## src/rtl/vga_timing_pkg.sv

```systemverilog
// vga_timing_pkg
//   Shared 640x480 raster timing constants (common to the timing generator
//   and the receiver), derived periods and visible-window bounds, the
//   receiver lock FSM encoding and a saturating counter helper.
package vga_timing_pkg;

  // Horizontal timing, in pixel clocks.
  localparam int   VGA_H_PIXELS      = 640;
  localparam int   VGA_H_FRONT_PORCH = 16;
  localparam int   VGA_H_SYNC_PULSE  = 96;
  localparam int   VGA_H_BACK_PORCH  = 48;
  localparam logic VGA_H_POL         = 1'b0;

  // Vertical timing, in lines.
  localparam int   VGA_V_PIXELS      = 480;
  localparam int   VGA_V_FRONT_PORCH = 10;
  localparam int   VGA_V_SYNC_PULSE  = 2;
  localparam int   VGA_V_BACK_PORCH  = 33;
  localparam logic VGA_V_POL         = 1'b0;

  localparam int VGA_H_PERIOD = VGA_H_PIXELS + VGA_H_FRONT_PORCH
                              + VGA_H_SYNC_PULSE + VGA_H_BACK_PORCH;   // 800
  localparam int VGA_V_PERIOD = VGA_V_PIXELS + VGA_V_FRONT_PORCH
                              + VGA_V_SYNC_PULSE + VGA_V_BACK_PORCH;   // 525

  // Positions are counted from the sync leading edge, so the visible
  // window starts after sync + back porch.
  localparam int VGA_H_VIS_START = VGA_H_SYNC_PULSE + VGA_H_BACK_PORCH;  // 144
  localparam int VGA_H_VIS_END   = VGA_H_VIS_START + VGA_H_PIXELS - 1;   // 783
  localparam int VGA_V_VIS_START = VGA_V_SYNC_PULSE + VGA_V_BACK_PORCH;  // 35
  localparam int VGA_V_VIS_END   = VGA_V_VIS_START + VGA_V_PIXELS - 1;   // 514

  typedef enum logic [1:0] {
    SEARCH = 2'd0,
    VERIFY = 2'd1,
    LOCKED = 2'd2
  } rx_state_e;

  function automatic logic [15:0] sat_inc(input logic [15:0] v);
    return (v == 16'hFFFF) ? v : v + 16'd1;
  endfunction

endpackage

```

## src/rtl/vga_timing_receiver_sync_edge_detect.sv

```systemverilog
// sync_edge_detect
//   Registers one sync input, normalises it to active-high and flags the
//   first cycle of each active period.
//   clk, reset : pixel clock, async active-high reset
//   sync_i     : raw sync pin
//   edge_o     : one-cycle pulse on the inactive->active transition
module sync_edge_detect #(
  parameter logic POL = 1'b0
) (
  input  logic clk,
  input  logic reset,
  input  logic sync_i,
  output logic edge_o
);

  logic act_q;
  logic prev_q;

  always_ff @(posedge clk or posedge reset) begin
    if (reset) begin
      act_q  <= 1'b0;
      prev_q <= 1'b0;
    end else begin
      act_q  <= sync_i ^ ~POL;
      prev_q <= act_q;
    end
  end

  // A sync held active creates no further edges.
  assign edge_o = act_q & ~prev_q;

endmodule

```

## src/rtl/vga_timing_receiver.sv

```systemverilog
// vga_timing_receiver
//   Sink side of the VGA raster timing. Recovers pixel coordinates and a
//   display-enable strobe from h_sync/v_sync, measures line and frame
//   lengths and locks after LOCK_FRAMES consecutive conforming frames.
//   clk, reset       : pixel clock, async active-high reset
//   h_sync, v_sync   : sync pins from the timing source
//   display_enable   : visible pixel while locked
//   row, column      : recovered visible coordinates (hold outside window)
//   locked           : lock status
//   timing_error     : one-cycle pulse on nonconformance in VERIFY/LOCKED
//   h_period_meas    : length of the last completed line, in clocks
//   v_lines_meas     : lines in the last completed frame
//   All outputs lag the sync pins by two clocks.
module vga_timing_receiver
  import vga_timing_pkg::*;
#(
  parameter int   H_PIXELS      = VGA_H_PIXELS,
  parameter int   H_FRONT_PORCH = VGA_H_FRONT_PORCH,
  parameter int   H_SYNC_PULSE  = VGA_H_SYNC_PULSE,
  parameter int   H_BACK_PORCH  = VGA_H_BACK_PORCH,
  parameter logic H_POL         = VGA_H_POL,
  parameter int   V_PIXELS      = VGA_V_PIXELS,
  parameter int   V_FRONT_PORCH = VGA_V_FRONT_PORCH,
  parameter int   V_SYNC_PULSE  = VGA_V_SYNC_PULSE,
  parameter int   V_BACK_PORCH  = VGA_V_BACK_PORCH,
  parameter logic V_POL         = VGA_V_POL,
  parameter int   H_TOL         = 0,
  parameter int   LOCK_FRAMES   = 2
) (
  input  logic        clk,
  input  logic        reset,
  input  logic        h_sync,
  input  logic        v_sync,
  output logic        display_enable,
  output logic [15:0] row,
  output logic [15:0] column,
  output logic        locked,
  output logic        timing_error,
  output logic [15:0] h_period_meas,
  output logic [15:0] v_lines_meas
);

  localparam int H_PERIOD = H_PIXELS + H_FRONT_PORCH + H_SYNC_PULSE + H_BACK_PORCH;
  localparam int V_PERIOD = V_PIXELS + V_FRONT_PORCH + V_SYNC_PULSE + V_BACK_PORCH;
  localparam logic [15:0] H_START = 16'(H_SYNC_PULSE + H_BACK_PORCH);
  localparam logic [15:0] H_END   = 16'(H_SYNC_PULSE + H_BACK_PORCH + H_PIXELS - 1);
  localparam logic [15:0] V_START = 16'(V_SYNC_PULSE + V_BACK_PORCH);
  localparam logic [15:0] V_END   = 16'(V_SYNC_PULSE + V_BACK_PORCH + V_PIXELS - 1);
  localparam logic [15:0] H_WD    = 16'(2 * H_PERIOD);
  localparam logic [15:0] V_LINES = 16'(V_PERIOD);

  logic hs_edge, vs_edge;

  sync_edge_detect #(.POL(H_POL)) u_hs (
    .clk(clk), .reset(reset), .sync_i(h_sync), .edge_o(hs_edge)
  );
  sync_edge_detect #(.POL(V_POL)) u_vs (
    .clk(clk), .reset(reset), .sync_i(v_sync), .edge_o(vs_edge)
  );

  rx_state_e   state_q, state_d;
  logic [15:0] hpos_q, hpos_d;
  logic [15:0] vpos_q, vpos_d;
  logic [15:0] line_cnt_q, line_cnt_d;
  logic [7:0]  good_q, good_d;
  logic        pend_v_q, pend_v_d;
  logic        first_h_q, first_h_d;
  logic        frame_bad_q, frame_bad_d;
  logic [15:0] row_q, row_d, col_q, col_d;
  logic        de_q, de_d, locked_q, locked_d, err_q, err_d;
  logic [15:0] hper_q, hper_d, vlin_q, vlin_d;

  logic [15:0] h_meas;
  logic        v_apply, line_ok, line_bad, watchdog, in_h, in_v;

  always_comb begin
    // Position counters; hpos is 0 in the edge cycle itself.
    hpos_d  = hs_edge ? 16'd0 : sat_inc(hpos_q);
    h_meas  = sat_inc(hpos_q);
    // A pending (or coincident) v edge takes effect at the next h edge.
    v_apply = hs_edge & (pend_v_q | vs_edge);
    pend_v_d = v_apply ? 1'b0 : (pend_v_q | vs_edge);

    vpos_d     = vpos_q;
    line_cnt_d = line_cnt_q;
    if (v_apply) begin
      vpos_d     = 16'd0;
      line_cnt_d = 16'd1;
    end else if (hs_edge) begin
      vpos_d     = sat_inc(vpos_q);
      line_cnt_d = sat_inc(line_cnt_q);
    end
    hper_d = hs_edge ? h_meas : hper_q;
    vlin_d = v_apply ? line_cnt_q : vlin_q;

    // The first line after reset/SEARCH entry is of unknown length.
    line_ok  = (int'(h_meas) >= H_PERIOD - H_TOL) && (int'(h_meas) <= H_PERIOD + H_TOL);
    line_bad = hs_edge & ~first_h_q & (state_q != SEARCH) & ~line_ok;
    watchdog = ~hs_edge & (hpos_d == H_WD);
    frame_bad_d = v_apply ? 1'b0 : (frame_bad_q | line_bad);
    first_h_d   = hs_edge ? 1'b0 : first_h_q;

    state_d = state_q;
    good_d  = good_q;
    err_d   = 1'b0;
    unique case (state_q)
      SEARCH: begin
        if (v_apply) begin
          state_d = VERIFY;
          good_d  = 8'd0;
        end
      end
      VERIFY: begin
        if (watchdog) begin
          err_d   = 1'b1;
          good_d  = 8'd0;
          state_d = SEARCH;
        end else if (line_bad) begin
          err_d  = 1'b1;
          good_d = 8'd0;
        end else if (v_apply) begin
          // A bad line in this frame was already reported when it ended.
          if (frame_bad_q) begin
            good_d = 8'd0;
          end else if (line_cnt_q != V_LINES) begin
            err_d  = 1'b1;
            good_d = 8'd0;
          end else if (int'(good_q) + 1 >= LOCK_FRAMES) begin
            good_d  = 8'd0;
            state_d = LOCKED;
          end else begin
            good_d = good_q + 8'd1;
          end
        end
      end
      LOCKED: begin
        if (watchdog || line_bad || (v_apply && line_cnt_q != V_LINES)) begin
          err_d   = 1'b1;
          state_d = SEARCH;
        end
      end
      default: state_d = SEARCH;
    endcase
    if (state_d == SEARCH && state_q != SEARCH) first_h_d = 1'b1;

    locked_d = (state_d == LOCKED);
    in_h  = (hpos_d >= H_START) && (hpos_d <= H_END);
    in_v  = (vpos_d >= V_START) && (vpos_d <= V_END);
    col_d = in_h ? hpos_d - H_START : col_q;
    row_d = in_v ? vpos_d - V_START : row_q;
    de_d  = in_h & in_v & locked_d;
  end

  always_ff @(posedge clk or posedge reset) begin
    if (reset) begin
      state_q     <= SEARCH;
      hpos_q      <= '0;
      vpos_q      <= '0;
      line_cnt_q  <= '0;
      good_q      <= '0;
      pend_v_q    <= 1'b0;
      first_h_q   <= 1'b1;
      frame_bad_q <= 1'b0;
      row_q       <= '0;
      col_q       <= '0;
      de_q        <= 1'b0;
      locked_q    <= 1'b0;
      err_q       <= 1'b0;
      hper_q      <= '0;
      vlin_q      <= '0;
    end else begin
      state_q     <= state_d;
      hpos_q      <= hpos_d;
      vpos_q      <= vpos_d;
      line_cnt_q  <= line_cnt_d;
      good_q      <= good_d;
      pend_v_q    <= pend_v_d;
      first_h_q   <= first_h_d;
      frame_bad_q <= frame_bad_d;
      row_q       <= row_d;
      col_q       <= col_d;
      de_q        <= de_d;
      locked_q    <= locked_d;
      err_q       <= err_d;
      hper_q      <= hper_d;
      vlin_q      <= vlin_d;
    end
  end

  assign display_enable = de_q;
  assign row            = row_q;
  assign column         = col_q;
  assign locked         = locked_q;
  assign timing_error   = err_q;
  assign h_period_meas  = hper_q;
  assign v_lines_meas   = vlin_q;

endmodule

```

## config.mk

```make
export PLATFORM = asap7
export DESIGN_NAME = vga_timing_receiver
export DESIGN_NICKNAME = d
export VERILOG_FILES = /design/src/rtl/vga_timing_pkg.sv /design/src/rtl/vga_timing_receiver_sync_edge_detect.sv /design/src/rtl/vga_timing_receiver.sv
export SDC_FILE = /design/constraint.sdc
export NUM_CORES = 1
export LEC_CHECK = 0
export BUFFER_PORTS_ARGS = -buffer_cell BUFx4_ASAP7_75t_R
export CORE_MARGIN = 1
export CORE_UTILIZATION = 45
export CORNER = WC
export CTS_CLUSTER_DIAMETER = 20
export DETAILED_ROUTE_END_ITERATION = 8
export PLACE_DENSITY = 0.68
export SYNTH_ARGS = -nofsm -noshare
export SYNTH_HDL_FRONTEND = slang
export SYNTH_SLANG_ARGS = --single-unit
```

## constraint.sdc

```tcl
# times in ps, capacitances in fF
create_clock -name clk -period 1900 [get_ports clk]
set_clock_uncertainty 20 [all_clocks]
set_input_delay 380 -clock clk [delete_from_list [all_inputs] [get_ports clk]]
set_output_delay 380 -clock clk [all_outputs]
set_load 3 [all_outputs]
```

==> flow_metrics.env, run 1 <==
export IMPL_cts_reportedPaths_clkPinSlew_ps=21
export IMPL_synth_top_cells_by_area="DFFASRHQNx1_ASAP7_75t_R 49%, OA21x2_ASAP7_75t_R 5.8%, INVx1_ASAP7_75t_R 4.6%, AND2x2_ASAP7_75t_R 3.6%, NAND2x1_ASAP7_75t_R 3.6%"
export IMPL_drt_vias_per_instance=6.79
export IMPL_max_cap_violations=0
export IMPL_path_buf_inv=3
export IMPL_fillerInstances=1090
export IMPL_die_width_um=16.6
export IMPL_rsz0062_at_grt="no"
export IMPL_cts_root_buf="BUFx4_ASAP7_75t_R"
export IMPL_post_route_cells_drive_above_1_share_pct=30.4
export IMPL_drt_pass1_iter_count=3
export IMPL_portBuffers=70
export IMPL_cp_slowest_cell="DFFASRHQNx1_ASAP7_75t_R"
export IMPL_largest_net_degree_at_the_start_of_global_routing=89
export IMPL_cts_sinks=124
export IMPL_synth_sequential_area_ratio_pct=49.0
export IMPL_htree_levels=4
export IMPL_timing_setup_critical_path_class="flop to flop"
export IMPL_detailedRoute_firstIterationViolations=146
export IMPL_timing_critical_path_arrival_ps=914
export IMPL_min_period_ps=844
export IMPL_post_cts_repair_setup_buffers=0
export IMPL_global_route_overflow_total=0
export IMPL_crit_path_end_kind="flop"
export IMPL_crit_path_max_fanout=30
export IMPL_holdWs_ps=58.3
export IMPL_detail_route_antenna_nets=0
export IMPL_vdd_ir_drop_worst_mv=0.503
export IMPL_post_route_period_util_pct=44.4
export IMPL_cp_cell_sequence="INVx2 -> AND2x2 -> BUFx2 -> AO222x2 -> INVx1 -> AO31x2 -> OA21x2 -> OA211x2 -> NAND2x1 -> OA21x2"
export IMPL_setup_violations=0
export IMPL_vias=6481
export IMPL_post_synthesis_register_bit_count=124
export IMPL_insertedDiodeCount=0
export IMPL_placement_rows=53
export IMPL_die_h_um=16.6
export IMPL_gp_congestion=0.589
export IMPL_asyncSetResetFlopFracSynth_pct=100
export IMPL_worst_pin_slew_ps=263
export IMPL_initial_core_util_pct=46.0
export IMPL_yosys_area_top_type_share_pct=49.0
export IMPL_yosysTopAreaCell="DFFASRHQNx1_ASAP7_75t_R"
export IMPL_cts_buffers=17
export IMPL_finalHoldViolCount=0
export IMPL_critPathLaunchType="flop"
export IMPL_count_of_synthesis_stage_warnings_from_yosys=1
export IMPL_grt_pass1_wl_um=2980
export IMPL_average_cell_area_after_synthesis_sq_um=0.146
export IMPL_timing_max_slew_rel_slack_pct=17.8
export IMPL_footprint_of_the_multi_input_gates_sq_um=41.3
export IMPL_power_per_cell_area_nw_per_um2=1330
export IMPL_drc=0
export IMPL_crit_path_frequent_cell="OA21x2_ASAP7_75t_R"
export IMPL_max_frequency_mhz=1180
export IMPL_clock_path_buffers=2
export IMPL_reg2reg_setup_slack_ps=1056
export IMPL_crit_path_max_incr_delay_ps=124
export IMPL_total_area_of_sequential_cells_sq_um=47.0
export IMPL_nNetsFinal=841
export IMPL_grt_usage_pct=8.10
export IMPL_area_growth_syn_to_layout_pct=19.0
export IMPL_leakagePower_nw=1280
export IMPL_cts_hold_buf=0
export IMPL_totalWireLength_um=1800
export IMPL_worstSkewPairLatency_ps=122
export IMPL_yosys_most_used_dff="DFFASRHQNx1_ASAP7_75t_R"
export IMPL_tritoncts_clock_tree="done"
export IMPL_outcome="finished, final reports clean"
export IMPL_post_cts_gate_resize_count=0
export IMPL_post_synthesis_cell_area_sq_um=96.0
export IMPL_final_max_slew_viol_count=0
export IMPL_netlist_cell_types=38
export IMPL_critical_path_top_delay_family="compound AO/OA/AOI/OAI gates"
export IMPL_avgRoutedWirePerCell_um=1.89
export IMPL_setup_tns_final_ps=0
export IMPL_detailed_place_hpwl_um=1300
export IMPL_cp_data_required_time_ps=1970
export IMPL_number_of_ports_placed_on_the_die_boundary=71
export IMPL_total_die_area_sq_um=276
export IMPL_design_core_area_sq_um=209
export IMPL_min_path_type="flop to flop"
export IMPL_grt_pass1_vias=6074
export IMPL_synthesis_instances=658
[registers in the layout, summed over array words and instances, names as in the netlist, 16 cells and up]
name,count
row,16
column,16
vpos_q,16
hpos_q,16
line_cnt_q,16
v_lines_meas,16
h_period_meas,16
[path summary, 6_finish.rpt]
kind	start	to	depth (start not counted)
max in group asynchronous	reset	first_h_q	3
min reg2reg	u_vs.act_q	u_vs.prev_q	1
max	u_hs.act_q	row[8]	10
min	u_vs.act_q	u_vs.prev_q	1
min in group asynchronous	reset	column[12]	2
max reg2reg	u_hs.act_q	row[8]	10
[kinds of logic after synthesis]
| family | count (synthesis) | share of synthesized area (%) |
|---|---|---|
| buffers and inverters | 141 | 8.02 |
| and+or+nand+nor | 215 | 21.1 |
| AOI/OAI and AO/OA | 157 | 18.5 |
| other | 1 | 0.0456 |
| DFF | 124 | 49.0 |
| xor gates and xnor gates | 20 | 3.34 |
[report_power, final]
part / total [mW] / internal, mW / switching (mW)
sequential: 0.0521 / 0.0476 / 0.00426
clock: 0.0659 / 0.0424 / 0.0234
combinational: 0.0341 / 0.0158 / 0.0173
[cell type report]
type	instances	area share, %
clock buffers	27	4.38
clock inverters	3	0.230
inverters	103	4.01
multi-input cells	392	36.1
flip-flops and latches	124	41.2
well taps	106	2.71
tie cells	124	4.75
repair buffers	75	6.64
[routing by layer]
| layer | track usage, % | routed length (um) |
|---|---|---|
| M2 | 18.4 | 691 |
| M3 | 16.8 | 950 |
| M4 | 2.12 | 112 |
| M5 | 2.17 | 50 |
| M7 | 0 | 0 |
| M6 | 0 | 0 |
[Yosys cell counts (all sizes together) (12+ instances only)]
library cell and count:
DFFASRHQN 124, INV 103, AND2 40, OA21 55, OR2 12, AO21 37
AND3 22, NAND2 39, OR4 19, OAI21 17, BUF 38, NOR2 22
OR3 31
[cell usage in the layout, fill, tap and decap left out, types with 21 or more instances in the layout]
cell                       n
NOR2x1_ASAP7_75t_R        21
TIEHIx1_ASAP7_75t_R      124
AND3x1_ASAP7_75t_R        22
BUFx4_ASAP7_75t_R         71
INVx1_ASAP7_75t_R        100
OR3x1_ASAP7_75t_R         31
NAND2x1_ASAP7_75t_R       39
DFFASRHQNx1_ASAP7_75t_R  124
AND2x2_ASAP7_75t_R        40
OA21x2_ASAP7_75t_R        55
AO21x1_ASAP7_75t_R        37
[through the flow]
stage                     total power, mW  instances  utilization, %  instance area, sq um  setup WS (ps)
after floorplan                    0.0787        781               -                   101            746
after global placement             0.0866        924            52.2                   109           1073
after detailed placement           0.0869        924            52.2                   109           1059
after CTS                           0.153        954            54.7                   114           1054
after global routing                0.157        954            54.7                   114           1022
final                               0.152        954            54.7                   114           1056
Note: power is estimated with default switching activity, not from simulation.
==> run 2, diff against run 1 <==
==> constraint.sdc (replaced) <==
# times in ps, capacitances in fF
create_clock -name clk -period 830 [get_ports clk]
set_clock_uncertainty 20 [all_clocks]
set_input_delay 166 -clock clk [delete_from_list [all_inputs] [get_ports clk]]
set_output_delay 166 -clock clk [all_outputs]
set_load 3 [all_outputs]
==> flow_metrics.env, run 2 (synthesis results as in run 1) <==
export IMPL_placement_rows=53
export IMPL_initial_core_util_pct=46.0
export IMPL_critical_path_top_delay_family="simple AND/OR/NAND/NOR gates"
export IMPL_max_cap_violations=0
export IMPL_drt_pass1_iter_count=4
export IMPL_reg2reg_setup_slack_ps=56
export IMPL_design_core_area_sq_um=209
export IMPL_outcome="finished, final reports clean"
export IMPL_switching_power_summed_over_all_nets_mw=0.106
export IMPL_post_route_period_util_pct=93.2
export IMPL_timing_max_slew_rel_slack_pct=30.4
export IMPL_post_cts_repair_setup_buffers=0
export IMPL_finalHoldViolCount=0
export IMPL_route_m3_wl_um=969
export IMPL_portBuffers=70
export IMPL_share_clk_of_total_power_pct=42.6
export IMPL_rsz0062_at_grt="no"
export IMPL_detailed_place_hpwl_um=1320
export IMPL_number_of_ports_placed_on_the_die_boundary=71
export IMPL_totalWireLength_um=1800
export IMPL_grt_pass1_wl_um=2980
export IMPL_gp_congestion=0.593
export IMPL_post_route_cells_drive_above_1_share_pct=31.1
export IMPL_fillerInstances=1046
export IMPL_cts_hold_buf=0
export IMPL_setup_violations=0
export IMPL_power_share_sequential_pct=34.6
export IMPL_global_route_overflow_total=0
export IMPL_r2r_end="row[0]"
export IMPL_cts_root_buf="BUFx4_ASAP7_75t_R"
export IMPL_htree_levels=4
export IMPL_crit_path_max_fanout=12
export IMPL_dpl_cell_area_sq_um=109
export IMPL_die_width_um=16.6
export IMPL_cp_data_required_time_ps=919
export IMPL_worst_reg2reg_path_startpoint="vpos_q[1]"
export IMPL_cts_reportedPaths_clkPinSlew_ps=21
export IMPL_hold_path_end="u_hs.act_q"
export IMPL_path_buf_inv=1
export IMPL_avgRoutedWirePerCell_um=1.87
export IMPL_die_h_um=16.6
export IMPL_internal_power_mw=0.234
export IMPL_power_per_cell_area_nw_per_um2=2990
export IMPL_worstSkewPairLatency_ps=122
export IMPL_insertedDiodeCount=0
export IMPL_swShare_pct=31.1
export IMPL_grt_usage_pct=8.10
export IMPL_hold_start="h_sync"
export IMPL_worst_pin_slew_ps=223
export IMPL_min_path_type="input pin to flop"
export IMPL_largest_net_degree_at_the_start_of_global_routing=75
export IMPL_share_of_total_power_in_combinational_logic_pct=22.8
export IMPL_grt_pass1_vias=6092
export IMPL_vdd_ir_drop_worst_mv=1.31
export IMPL_cts_sinks=124
export IMPL_wirelength_m2_um=653
export IMPL_hold_depth=2
export IMPL_wl_m4_um=130
export IMPL_detail_route_antenna_nets=0
export IMPL_setup_tns_final_ps=0
export IMPL_cp_slowest_cell="DFFASRHQNx1_ASAP7_75t_R"
export IMPL_final_cell_mix="124 x DFFASRHQNx1_ASAP7_75t_R, 124 x TIEHIx1_ASAP7_75t_R, 100 x INVx1_ASAP7_75t_R, 71 x BUFx4_ASAP7_75t_R, 55 x OA21x2_ASAP7_75t_R"
export IMPL_cp_cell_sequence="OR4x1 -> OR3x1 -> OR4x1 -> AO32x1 -> OA211x2 -> OA211x2 -> NAND2x1 -> BUFx2 -> AOI21x1"
export IMPL_min_period_ps=774
export IMPL_drt_vias_per_instance=6.75
export IMPL_cts_buffers=17
export IMPL_detailedRoute_firstIterationViolations=153
export IMPL_rr_worst_depth=9
export IMPL_post_cts_gate_resize_count=0
export IMPL_post_route_cell_area_sq_um=114
export IMPL_total_die_area_sq_um=276
export IMPL_timing_setup_critical_path_class="flop to flop"
export IMPL_area_growth_syn_to_layout_pct=19.2
export IMPL_leakagePower_nw=1280
export IMPL_top_layer="M5"
export IMPL_clock_path_buffers=2
export IMPL_crit_path_max_incr_delay_ps=121
export IMPL_critPathLaunchType="flop"
export IMPL_final_max_slew_viol_count=0
export IMPL_timing_critical_path_arrival_ps=863
export IMPL_tritoncts_clock_tree="done"
export IMPL_drc=0
export IMPL_max_frequency_mhz=1290
export IMPL_nNetsFinal=847
export IMPL_crit_path_end_kind="flop"
export IMPL_timing_critical_path_depth=9
export IMPL_vias=6493
## run 2: cell count changes in the layout (fill, tap and decap cells not counted), sizes merged
cell and change:
BUF +3, INV +5
## run 2: worst reg2reg max path: cells and delay by family, from the launching register on
kind,cells,stage delay [ps]
simple gates,4,340
compound gates,4,209
flops,1,121
buf+inv,1,72
## run 2: how the worst max path moves through the flow
stage	slack (ps)	start	endpoint
after global placement	86	vpos_q[1]	row[5]
final	56	vpos_q[1]	row[0]
after detailed placement	68	vpos_q[1]	row[0]
after floorplan	111	vpos_q[0]	row[10]
after global routing	36	vpos_q[1]	row[0]
after CTS	62	vpos_q[1]	row[0]
## run 2: cell type report
type                            instances  area, sq um  area share [%]
Timing Repair Buffer                   81         7.95            6.94
Tie cell                              124         5.42            4.74
Sequential cell                       124         47.0            41.1
Inverter                              103         4.59            4.01
Clock inverter                          8        0.671           0.586
Tap cell                              106         3.09            2.70
Multi-Input combinational cell        392         41.3            36.1
Clock buffer                           24         4.45            3.89
## run 2: power groups by stage
stage	Sequential, mW	Combinational, mW	Clock [mW]
2_1_floorplan	0.119	0.0592	0
3_3_place_gp	0.120	0.0772	0
3_5_place_dp	0.120	0.0775	0
4_1_cts	0.118	0.0781	0.148
5_1_grt	0.119	0.0821	0.152
6_report	0.118	0.0778	0.146
## run 2: per-stage QoR
| step | utilization, % | hold slack (ps) | power [mW] | instances | setup WS [ps] |
|---|---|---|---|---|---|
| CTS | 54.8 | 33.5 | 0.345 | 962 | 61.9 |
| global placement | 52.4 | 63.0 | 0.197 | 930 | 85.8 |
| finish | 54.8 | 37.5 | 0.342 | 962 | 56.2 |
| detailed placement | 52.4 | 63.8 | 0.198 | 930 | 68.3 |
| global route | 54.8 | 30.5 | 0.354 | 962 | 35.8 |
| floorplan | - | 59.9 | 0.179 | 781 | 111 |
## run 2: layer usage
layer / vias to the layer above / track usage (%)
M1: 2452 / -
M7: - / 0
M6: 0 / 0
M3: 356 / 17.4
M2: 3621 / 17.8
M4: 64 / 1.98
M5: 0 / 2.13
